===== src/rtl/regfile_wb_arbiter_pkg.sv =====
// Shared definitions for the register-file write-back arbiter and its
// round-robin sub-arbiter: default widths, the hard-wired zero register
// and the requester index map.
package regfile_wb_arbiter_pkg;

    localparam int ADDR_SIZE_DEF = 5;
    localparam int WORD_SIZE_DEF = 32;
    localparam int CNT_WIDTH_DEF = 16;

    // Architectural zero register; writes to it must never land.
    localparam int ZERO_REG = 0;

    // Requester positions inside the two-bit valid/grant vectors.
    localparam int REQ_ALU = 0;
    localparam int REQ_LD  = 1;

    // Which requester wins when both ask in the same cycle.
    typedef enum logic {
        PRI_ALU = 1'b0,
        PRI_LD  = 1'b1
    } rr_pri_e;

    // One-hot pick between two requesters given the current priority.
    function automatic logic [1:0] rr_pick(input logic [1:0] valid, input rr_pri_e pri);
        logic [1:0] grant;
        grant = 2'b00;
        case (valid)
            2'b01:   grant = 2'b01;
            2'b10:   grant = 2'b10;
            2'b11:   grant = (pri == PRI_ALU) ? 2'b01 : 2'b10;
            default: grant = 2'b00;
        endcase
        return grant;
    endfunction

endpackage


===== src/rtl/regfile_wb_arbiter_rr_arb2.sv =====
// Two-way round-robin arbiter. Grant is combinational from the valids,
// the hold input and the internal priority pointer; the pointer flips to
// the other requester after every grant, whether or not that requester
// is currently asking.
module rr_arb2
    import regfile_wb_arbiter_pkg::*;
(
    input  logic       clk,
    input  logic       rst_n,
    input  logic       i_hold,
    input  logic [1:0] i_valid,
    output logic [1:0] o_grant
);

    rr_pri_e    r_rr_ptr;
    logic [1:0] w_grant;

    // Grant selection: nothing while frozen, otherwise round-robin pick.
    always_comb begin
        w_grant = 2'b00;
        if (!i_hold) begin
            w_grant = rr_pick(i_valid, r_rr_ptr);
        end
    end

    // Pointer moves to the requester that did not just win.
    always_ff @(posedge clk or negedge rst_n) begin
        if (!rst_n) begin
            r_rr_ptr <= PRI_ALU;
        end else if (w_grant[REQ_ALU]) begin
            r_rr_ptr <= PRI_LD;
        end else if (w_grant[REQ_LD]) begin
            r_rr_ptr <= PRI_ALU;
        end
    end

    assign o_grant = w_grant;

endmodule


===== src/rtl/regfile_wb_arbiter.sv =====
// Shares the single register-file write port between the ALU and the load
// unit. Accepted writes are registered (one cycle latency) before they
// reach the regfile; writes to the zero register can be swallowed, and a
// saturating counter records cycles in which both units competed.
module regfile_wb_arbiter
    import regfile_wb_arbiter_pkg::*;
#(
    parameter int ADDR_SIZE   = ADDR_SIZE_DEF,
    parameter int WORD_SIZE   = WORD_SIZE_DEF,
    parameter bit ZERO_REG_RO = 1'b1,
    parameter int CNT_WIDTH   = CNT_WIDTH_DEF
)
(
    input  logic                 clk,
    input  logic                 rst_n,
    input  logic                 i_hold,
    input  logic                 i_req0_valid,
    input  logic [ADDR_SIZE-1:0] i_req0_addr,
    input  logic [WORD_SIZE-1:0] i_req0_data,
    output logic                 o_req0_ready,
    input  logic                 i_req1_valid,
    input  logic [ADDR_SIZE-1:0] i_req1_addr,
    input  logic [WORD_SIZE-1:0] i_req1_data,
    output logic                 o_req1_ready,
    output logic                 o_rf_w_en,
    output logic [ADDR_SIZE-1:0] o_rf_waddr,
    output logic [WORD_SIZE-1:0] o_rf_wdata,
    output logic [CNT_WIDTH-1:0] o_conflict_cnt
);

    logic [1:0]           w_valid;
    logic [1:0]           w_grant;
    logic                 w_xfer;
    logic [ADDR_SIZE-1:0] w_sel_addr;
    logic [WORD_SIZE-1:0] w_sel_data;
    logic                 w_zero_hit;
    logic                 w_conflict;

    logic                 r_w_en;
    logic [ADDR_SIZE-1:0] r_waddr;
    logic [WORD_SIZE-1:0] r_wdata;
    logic [CNT_WIDTH-1:0] r_conflict_cnt;

    assign w_valid[REQ_ALU] = i_req0_valid;
    assign w_valid[REQ_LD]  = i_req1_valid;

    rr_arb2 u_arb (
        .clk     (clk),
        .rst_n   (rst_n),
        .i_hold  (i_hold),
        .i_valid (w_valid),
        .o_grant (w_grant)
    );

    assign o_req0_ready = w_grant[REQ_ALU];
    assign o_req1_ready = w_grant[REQ_LD];

    assign w_xfer     = |w_grant;
    assign w_sel_addr = w_grant[REQ_LD] ? i_req1_addr : i_req0_addr;
    assign w_sel_data = w_grant[REQ_LD] ? i_req1_data : i_req0_data;
    assign w_zero_hit = ZERO_REG_RO && (w_sel_addr == ADDR_SIZE'(ZERO_REG));
    assign w_conflict = i_req0_valid && i_req1_valid && !i_hold;

    // Output stage: stage the accepted write for the regfile; address and
    // data keep their last value when nothing is accepted.
    always_ff @(posedge clk or negedge rst_n) begin
        if (!rst_n) begin
            r_w_en  <= 1'b0;
            r_waddr <= '0;
            r_wdata <= '0;
        end else begin
            r_w_en <= w_xfer && !w_zero_hit;
            if (w_xfer) begin
                r_waddr <= w_sel_addr;
                r_wdata <= w_sel_data;
            end
        end
    end

    // Conflict counter: counts contended, unfrozen cycles and sticks at max.
    always_ff @(posedge clk or negedge rst_n) begin
        if (!rst_n) begin
            r_conflict_cnt <= '0;
        end else if (w_conflict && (r_conflict_cnt != {CNT_WIDTH{1'b1}})) begin
            r_conflict_cnt <= r_conflict_cnt + 1'b1;
        end
    end

    assign o_rf_w_en      = r_w_en;
    assign o_rf_waddr     = r_waddr;
    assign o_rf_wdata     = r_wdata;
    assign o_conflict_cnt = r_conflict_cnt;

endmodule


===== config.mk =====
export PLATFORM = ihp-sg13g2
export DESIGN_NAME = regfile_wb_arbiter
export DESIGN_NICKNAME = d
export VERILOG_FILES = /design/src/rtl/regfile_wb_arbiter_pkg.sv /design/src/rtl/regfile_wb_arbiter_rr_arb2.sv /design/src/rtl/regfile_wb_arbiter.sv
export SDC_FILE = /design/constraint.sdc
export NUM_CORES = 1
export LEC_CHECK = 0
export ABC_AREA = 1
export BUFFER_PORTS_ARGS = -buffer_cell sg13g2_buf_2
export CELL_PAD_IN_SITES_DETAIL_PLACEMENT = 2
export CELL_PAD_IN_SITES_GLOBAL_PLACEMENT = 2
export CORE_AREA = 18 18 146 149
export DETAILED_ROUTE_END_ITERATION = 7
export DIE_AREA = 0 0 164 167
export GPL_TIMING_DRIVEN = 0
export PLACE_DENSITY = 0.91
export SLEW_MARGIN = 20
export SYNTH_ARGS = -nofsm -noshare
export SYNTH_HDL_FRONTEND = slang
export SYNTH_HIERARCHICAL = 1
export SYNTH_SLANG_ARGS = --single-unit

===== constraint.sdc =====
create_clock -name clk -period 2.82 [get_ports clk]
set_clock_uncertainty 0.2 [all_clocks]
set_input_delay 0.423 -clock clk [delete_from_list [all_inputs] [get_ports clk]]
set_output_delay 0.423 -clock clk [all_outputs]
set_load 0.05 [all_outputs]

* Word level (Yosys, flattened, before mapping) *
Index checks and enable logic that the tools add are counted.

word-level totals
  bits in registers = 55
  input bits = 79
  output and inout port bits = 56
  logic and storage cells = 26

operators by class
  $add $sub $neg = 1
  equality and inequality tests = 4
  mux-type cells = 7
  reduce and logical (&&, ||, !) cells = 9

operator list
  kind                                                                   number
  32-bit two-way mux                                                     1
  16-bit by 1-bit adder with 16-bit output, second input constant        1
  16-bit != test, second input constant                                  1
  2-bit case mux with 3 select lines                                     1
  5-bit zero test                                                        1
  5-bit two-way mux                                                      1
  2-bit equality test, second input constant                             2
  1-bit logical AND                                                      4
  2-bit two-way mux                                                      2
  2-bit by 1-bit equality test with 1-bit output, second input constant  1
  1-bit zero test                                                        2
  1-bit two-way mux                                                      2
  2-bit nonzero test                                                     1
  2-bit OR reduction                                                     1

* Depth between registers and ports, before layout *
Gate-level depths: netlist (run 1).

  depth in word-level cells = 7
  gate-level depth with buffers = 12

* By module *
Netlist (run 1), hierarchy kept.

modules (own cells, without submodules)
  module              times used  cells each  area each (µm²)  seq. area each (µm²)
  regfile_wb_arbiter  1           312         4862.5           2645.4
  rr_arb2             1           10          128.8            49.0

* Worst setup path before layout (run 1) *
Ideal clock, no wire load.

  path kind = flip-flop to flip-flop
  start point = register r_conflict_cnt[0], in the netlist o_conflict_cnt[0]
  end point = register r_conflict_cnt[4], in the netlist o_conflict_cnt[4]
  library setup time = 0.119 ns
  arrival time = 1.686 ns
  required time = 2.501 ns
  setup slack = 0.816 ns
  cell stages (with the launch flop) = 13
  path buffers = 2
  cells stage by stage = dfrbpq_1 > nand2_2 > nor3_2 > nand4_1 > nor3_2 > nand3_1 > nor3_2 > nand3_1 > buf_4 > nand2_2 > buf_8 > nand2_2 > nand2_2

between the ends
  cells in the longest elaborated chain, start to end = 2

ends and longest elaborated chain
  element                                                                           RTL line                  source
  start, declared                                                                   regfile_wb_arbiter.sv:42  logic [CNT_WIDTH-1:0] r_conflict_cnt;
  start signal, assigned                                                            regfile_wb_arbiter.sv:85  r_conflict_cnt <= r_conflict_cnt + 1'b1;
  branches (longest 2 deep; another with 16-bit by 1-bit adder with 16-bit output)  -

Parallel ways; which one is timed is not known.
A chain may end at the register's enable or synchronous reset.

* Worst setup path in the final report (run 1) *
  start point = register r_conflict_cnt[0], in the netlist o_conflict_cnt[0]
  end point = register r_conflict_cnt[6], in the netlist o_conflict_cnt[6]

Same word-level chain as after synthesis.

==> metrics.txt, run 1 <==
status=finished, final reports clean; ratio of cells with drive above 1 in the final layout=35.8%; critical path, cell by cell=nand2_2 -> nor3_2 -> nand4_1 -> nor3_2 -> nand3_1 -> nor3_2 -> nand3_1 -> buf_4 -> nand2_2 -> buf_8 -> buf_1 -> nand2_2 -> nand2_2; core area=0.0164 mm^2; CTS Buf Count=9; pwr/cell area=323 mW/mm^2; slew margin rel.=89.4%; die area=0.0274 mm^2; drt drc=0; delay-heaviest family, CP=simple AND/OR/NAND/NOR gates; Area Growth Syn to Fin=30.4%; Post-CTS Hold Buffers=0; sw frac=28.6%; n_taps=0; # setup viols final=0; grt ovf=0; clock period minus worst slack=2410 ps; setup_tns=0 ps; Root Buffer=buf_4; hold path start=o_rf_wdata[1]; worst hold path stage count=2; num rows=34; CTS tree=done; commonest non-fill, non-tap cell in the layout=buf_2; antenna violation net count after detailed routing=0; mapped cell area=0.00499 mm^2; global placer's final weighted congestion=0.542; number of diodes=0; Reg power frac=60.2%; MaxCap Viol Count=0; # port buffers=134; P_sw=0.000602 W; largest net degree at the start of global routing=9; number of cells in the design after placement=479; worst slew pin tran=267 ps; post-cts resize count=0; Worst Hold Class=register to register; CP required=2740 ps; YS warnings=4; crit start category=register; pins over their fanout limit=0; most repeated library cell on the critical path=nand2_2; final hold viol count=0; cell internal pwr=0.00150 W; first-pass GRT wire length=22.5 mm; Synth Flop Type=dfrbpq_1; synthesized flop and latch total=55; height of the die=167 um; initial antenna violation count=0; # nets final=569; Total GRT Usage=7.46%; most frequent cells in the layout=buf_2 (134), nand2_1 (105), dfrbpq_1 (55); Register-to-Register Path Depth=13; insertion delay to the later sink of the worst-skew pair=230 ps; Seq/Total Area, Yosys=54.0%; fmax=415 MHz; fin crit share=85.5%; VDD IR-drop max=4050 uV; Worst Hold Path EP=o_rf_wdata[1]; DR vias/cell=5.37; # H-tree levels=3; worst path bufs/invs=3; synthesized instance count=322; vias in the first global route=2991; DR WL/cell=30.5 um; Starting Density=30.4%; slowest cell on the critical path=nand4_1; Vias=2628; Avg Inst Size Synth=15.5 um^2; leakage=634 nW; setup slack, reg-to-reg=410 ps; Synth Net Count=401; RSZ-0062 raised after global routing=false; Top Ports=135; Comb power frac=25.5%; CP Max Fanout=8; Crit Path Category=register to register; CTS Sinks=55; final core area utilization=39.7%; Worst path max stage delay=260 ps; post-synth cell types=23; DRT Wirelength=14.9 mm; Clock Power Share=14.3%; drt initial violations=87; Arrival @ worst endpoint=2330 ps; Reg clk slew, reported paths=60 ps; Setup Fix Bufs, Post-CTS=0; die extent in x=164 um; RR Endpoint=o_conflict_cnt[6]; CP Capture Type=register; DR pass1 iterations=4; clk buf depth=2; worst flop-to-flop path startpoint=o_conflict_cnt[0]; max-slew violation count=0; post-DP HPWL=12.5 mm; Layout Cells excl Fill=489
## power groups by stage
stage          combinational, W  clock [W]  sequential, W
2_1_floorplan          0.000126          0        0.00148
3_3_place_gp           0.000522          0        0.00128
6_report               0.000535   0.000301        0.00127
3_5_place_dp           0.000546          0        0.00128
5_1_grt                0.000576   0.000346        0.00128
4_1_cts                0.000546   0.000318        0.00127
## cell type report
type                       count  area, um^2
timing repair buffer         157        1380
fill                        1169        9900
buffer                        15         140
multi-input combinational    231        2040
clock buffer                   9         131
clock inverter                 1        5.44
sequential                    55        2690
inverter                      21         122
## worst min-delay path: stages, from the launching register on
cell	delay, ps
dfrbpq_1	190
inv_1	40
o21ai_1	60
## through the flow
stage	power (W)	hold WS (ps)	area [um^2]	worst slack (ps)
2_1_floorplan	0.00161	82.4	4990	816
3_3_place_gp	0.00180	88.7	6210	771
3_5_place_dp	0.00183	93.9	6370	390
4_1_cts	0.00213	112	6510	362
5_1_grt	0.00220	128	6510	132
6_report	0.00210	111	6510	409
## Yosys cell counts (4+ instances only)
library cell | instances | area share, %
dfrbpq_1 | 55 | 54
a21oi_1 | 10 | 1.8
inv_1 | 19 | 2.1
nand2_1 | 105 | 15
mux2_1 | 4 | 1.5
o21ai_1 | 7 | 1.3
buf_1 | 12 | 1.7
nand2_2 | 24 | 5.2
xnor2_1 | 4 | 1.2
nor2_1 | 12 | 1.7
nand3_1 | 47 | 8.5
nor2b_1 | 5 | 0.91
## layer usage
metal,track usage [%],up-vias,wire [um]
Metal1,-,1408,-
Metal5,0,-,0
Metal4,0,0,47
Metal2,19.2,1208,8650
Metal3,11.4,12,6240
## registers in the layout, indices dropped and copies added, names as in the netlist
signal / count
o_conflict_cnt: 16
o_rf_w_en: 1
o_rf_waddr: 5
o_rf_wdata: 32
u_arb/r_rr_ptr: 1
## cell families (layout without fill, tap and decap cells)
group | after synthesis | in the layout | share of synthesized area [%]
simple gates | 200 | 200 | 33.6
flops | 55 | 55 | 54.0
buf+inv | 36 | 203 | 5.23
compound gates | 20 | 20 | 3.74
xor+xnor | 7 | 7 | 2.04
mux | 4 | 4 | 1.45
## how the worst max path moves through the flow
stage,start,to,slack (ps),cells after the start
after detailed placement,o_conflict_cnt[0],o_conflict_cnt[6],390,13
after floorplan,o_conflict_cnt[0],o_conflict_cnt[4],820,12
after CTS,o_conflict_cnt[0],o_conflict_cnt[6],360,13
final,o_conflict_cnt[0],o_conflict_cnt[6],410,13
after global placement,o_conflict_cnt[0],o_conflict_cnt[10],770,12
after global routing,o_conflict_cnt[0],o_conflict_cnt[10],130,13
Note: power is estimated with default switching activity, not from simulation.
==> run 2: changes to the inputs <==
--- a/config.mk
+++ b/config.mk
@@ -6,14 +6,15 @@
 export NUM_CORES = 1
 export LEC_CHECK = 0
 export ABC_AREA = 1
+export ABC_CLOCK_PERIOD_IN_PS = 2700
 export BUFFER_PORTS_ARGS = -buffer_cell sg13g2_buf_2
 export CELL_PAD_IN_SITES_DETAIL_PLACEMENT = 2
 export CELL_PAD_IN_SITES_GLOBAL_PLACEMENT = 2
-export CORE_AREA = 18 18 146 149
+export CORE_AREA = 18 18 151 154
 export DETAILED_ROUTE_END_ITERATION = 7
-export DIE_AREA = 0 0 164 167
+export DIE_AREA = 0 0 169 172
 export GPL_TIMING_DRIVEN = 0
-export PLACE_DENSITY = 0.91
+export PLACE_DENSITY = 0.86
 export SLEW_MARGIN = 20
 export SYNTH_ARGS = -nofsm -noshare
 export SYNTH_HDL_FRONTEND = slang
==> constraint.sdc (replaced) <==
create_clock -name clk -period 2.7 [get_ports clk]
set_clock_uncertainty 0.2 [all_clocks]
set_input_delay 0.405 -clock clk [delete_from_list [all_inputs] [get_ports clk]]
set_output_delay 0.405 -clock clk [all_outputs]
set_load 0.05 [all_outputs]
==> metrics.txt, run 2 (synthesis results as in run 1) <==
pins over their fanout limit=0 (unchanged); grt ovf=0 (unchanged); max reg flops=32 (unchanged); # setup viols final=0 (unchanged); DR WL/cell=31.3 um (+2.6%); global placer's final weighted congestion=0.562 (+3.5%); crit start category=register; Reg clk slew, reported paths=50 ps (about the same); commonest non-fill, non-tap cell in the layout=buf_2; setup_tns=0 ps (unchanged); final core area utilization=37.2% (-2.5 points); slowest cell on the critical path=nand3_1; fillers=1258 (+7.6%); post-cts resize count=0 (unchanged); fin crit share=89.6% (+4.1 points); FF/Latch Area=0.00269 mm^2 (unchanged); largest net degree at the start of global routing=9 (unchanged); Metal2 GRT Util=18.7% (-0.47 points); number of diodes=0 (unchanged); pwr/cell area=337 mW/mm^2 (+4.2%); CTS Sinks=55 (unchanged); Worst path max stage delay=260 ps (about the same); die extent in x=169 um (+3.0%); antenna violation net count after detailed routing=0 (unchanged); Arrival @ worst endpoint=2340 ps (about the same); worst flop-to-flop path startpoint=o_conflict_cnt[0]; core area=0.0175 mm^2 (+6.8%); Worst setup startpoint=o_conflict_cnt[0]; hold path start=o_rf_wdata[1]; RSZ-0062 raised after global routing=false; RR Endpoint=o_conflict_cnt[3]; GR Util Metal4=0% (unchanged); clock period minus worst slack=2420 ps (+8.85 ps); Vias=2631 (+0.11%); CTS Buf Count=9 (unchanged); most repeated library cell on the critical path=nand2_2; drt initial violations=62 (-29%); most frequent cells in the layout=buf_2 (134), nand2_1 (105), dfrbpq_1 (55); # nets final=570 (+0.18%); Root Buffer=buf_4; grt peak-use layer=Metal2; CP Max Fanout=8 (unchanged); critical path, cell by cell=nand2_2 -> nor3_2 -> nand4_1 -> nor3_2 -> nand3_1 -> nor3_2 -> nand3_1 -> buf_4 -> nand2_2 -> buf_8 -> buf_1 -> nand2_2 -> nand2_2; VDD IR-drop max=8640 uV (+110%); CP required=2620 ps (-120 ps); fmax=413 MHz (-0.37%); vias in the first global route=2991 (unchanged); drt drc=0 (unchanged); ratio of cells with drive above 1 in the final layout=35.7% (-0.073 points); Area Growth Syn to Fin=30.6%; grt Metal3 use=11.2% (-0.22 points); first-pass GRT wire length=22.8 mm (+1.2%); die area=0.0291 mm^2 (+6.1%); leakage=700 nW (+11%); worst slew pin tran=271 ps (+3.60 ps); final hold viol count=0 (unchanged); number of cells in the design after placement=479 (unchanged); num rows=35 (+2.9%); Final WS setup=280 ps (-129 ps); Crit Path Category=register to register; multi-input logic area=0.00204 mm^2 (unchanged); DP Worst Slack=185 ps (-204 ps); crit path to=o_conflict_cnt[3]; CTS tree=done; clk buf depth=2 (unchanged); DR pass1 iterations=4 (unchanged); post-DP HPWL=12.9 mm (+3.1%); DRT Wirelength=15.4 mm (+2.8%); Total GRT Usage=7.23% (-0.22 points); Starting Density=28.5% (-1.9 points); MaxCap Viol Count=0 (unchanged); insertion delay to the later sink of the worst-skew pair=240 ps (about the same); CP Capture Type=register; DR vias/cell=5.37 (about the same); max-slew violation count=0 (unchanged); height of the die=172 um (+3.0%); setup slack, reg-to-reg=280 ps (-130 ps); slew margin rel.=89.2% (-0.14 points); # H-tree levels=3 (unchanged); # port buffers=134 (unchanged); Register-to-Register Path Depth=13 (unchanged); Top Ports=135 (unchanged); initial antenna violation count=0 (unchanged); status=finished, final reports clean; Worst Hold Class=register to register; worst hold margin=108 ps (-2.83 ps); n_taps=0 (unchanged); Layout Cells excl Fill=490 (+0.20%)
## run 2: through the flow
step | total power (W) | cell area (um^2)
2_1_floorplan | 0.00168 | 4990
6_report | 0.00219 | 6520
3_5_place_dp | 0.00191 | 6370
5_1_grt | 0.00230 | 6520
3_3_place_gp | 0.00188 | 6210
4_1_cts | 0.00222 | 6510
## run 2: how the worst min path moves through the flow
stage	to	cells after the start
after floorplan	u_arb/r_rr_ptr	2
after global placement	o_conflict_cnt[8]	2
after detailed placement	o_conflict_cnt[8]	2
after CTS	o_conflict_cnt[8]	2
after global routing	o_rf_wdata[31]	3
final	o_rf_wdata[1]	2
## run 2: power breakdown
group / total, W / switching [W] / internal (W)
clock: 0.000307 / 0.000182 / 0.000124
sequential: 0.00132 / 0.0000549 / 0.00127
combinational: 0.000566 / 0.000390 / 0.000175
total: 0.00219 / 0.000627 / 0.00157
## run 2: area by class of cell
cell class                 instances  area share [%]
buffer                            15            2.14
clock buffer                       9            2.00
clock inverter                     1          0.0835
inverter                          21            1.87
multi-input combinational        231            31.2
sequential                        55            41.3
timing repair buffer             158            21.3
## run 2: routing by layer
layer / up-vias / part of all wire [%] / wire, um
Metal5: - / 0 / 0
Metal3: 18 / 43 / 6610
Metal4: 0 / 0.44 / 68
Metal1: 1412 / - / -
Metal2: 1201 / 57 / 8680
## run 2: worst max-delay path, delay by kind of cell (launching register included)
kind          cells  cell delay, ps
buf+inv           3             440
flops             1             250
simple gates     10            1430
## run 2: repair_timing
item | 4_1_cts | 5_1_grt
setup buffers | 0 | 1
setup endpoints to repair | 0 | 8
hold endpoints to repair | 0 | 0
hold buffers | 0 | 0
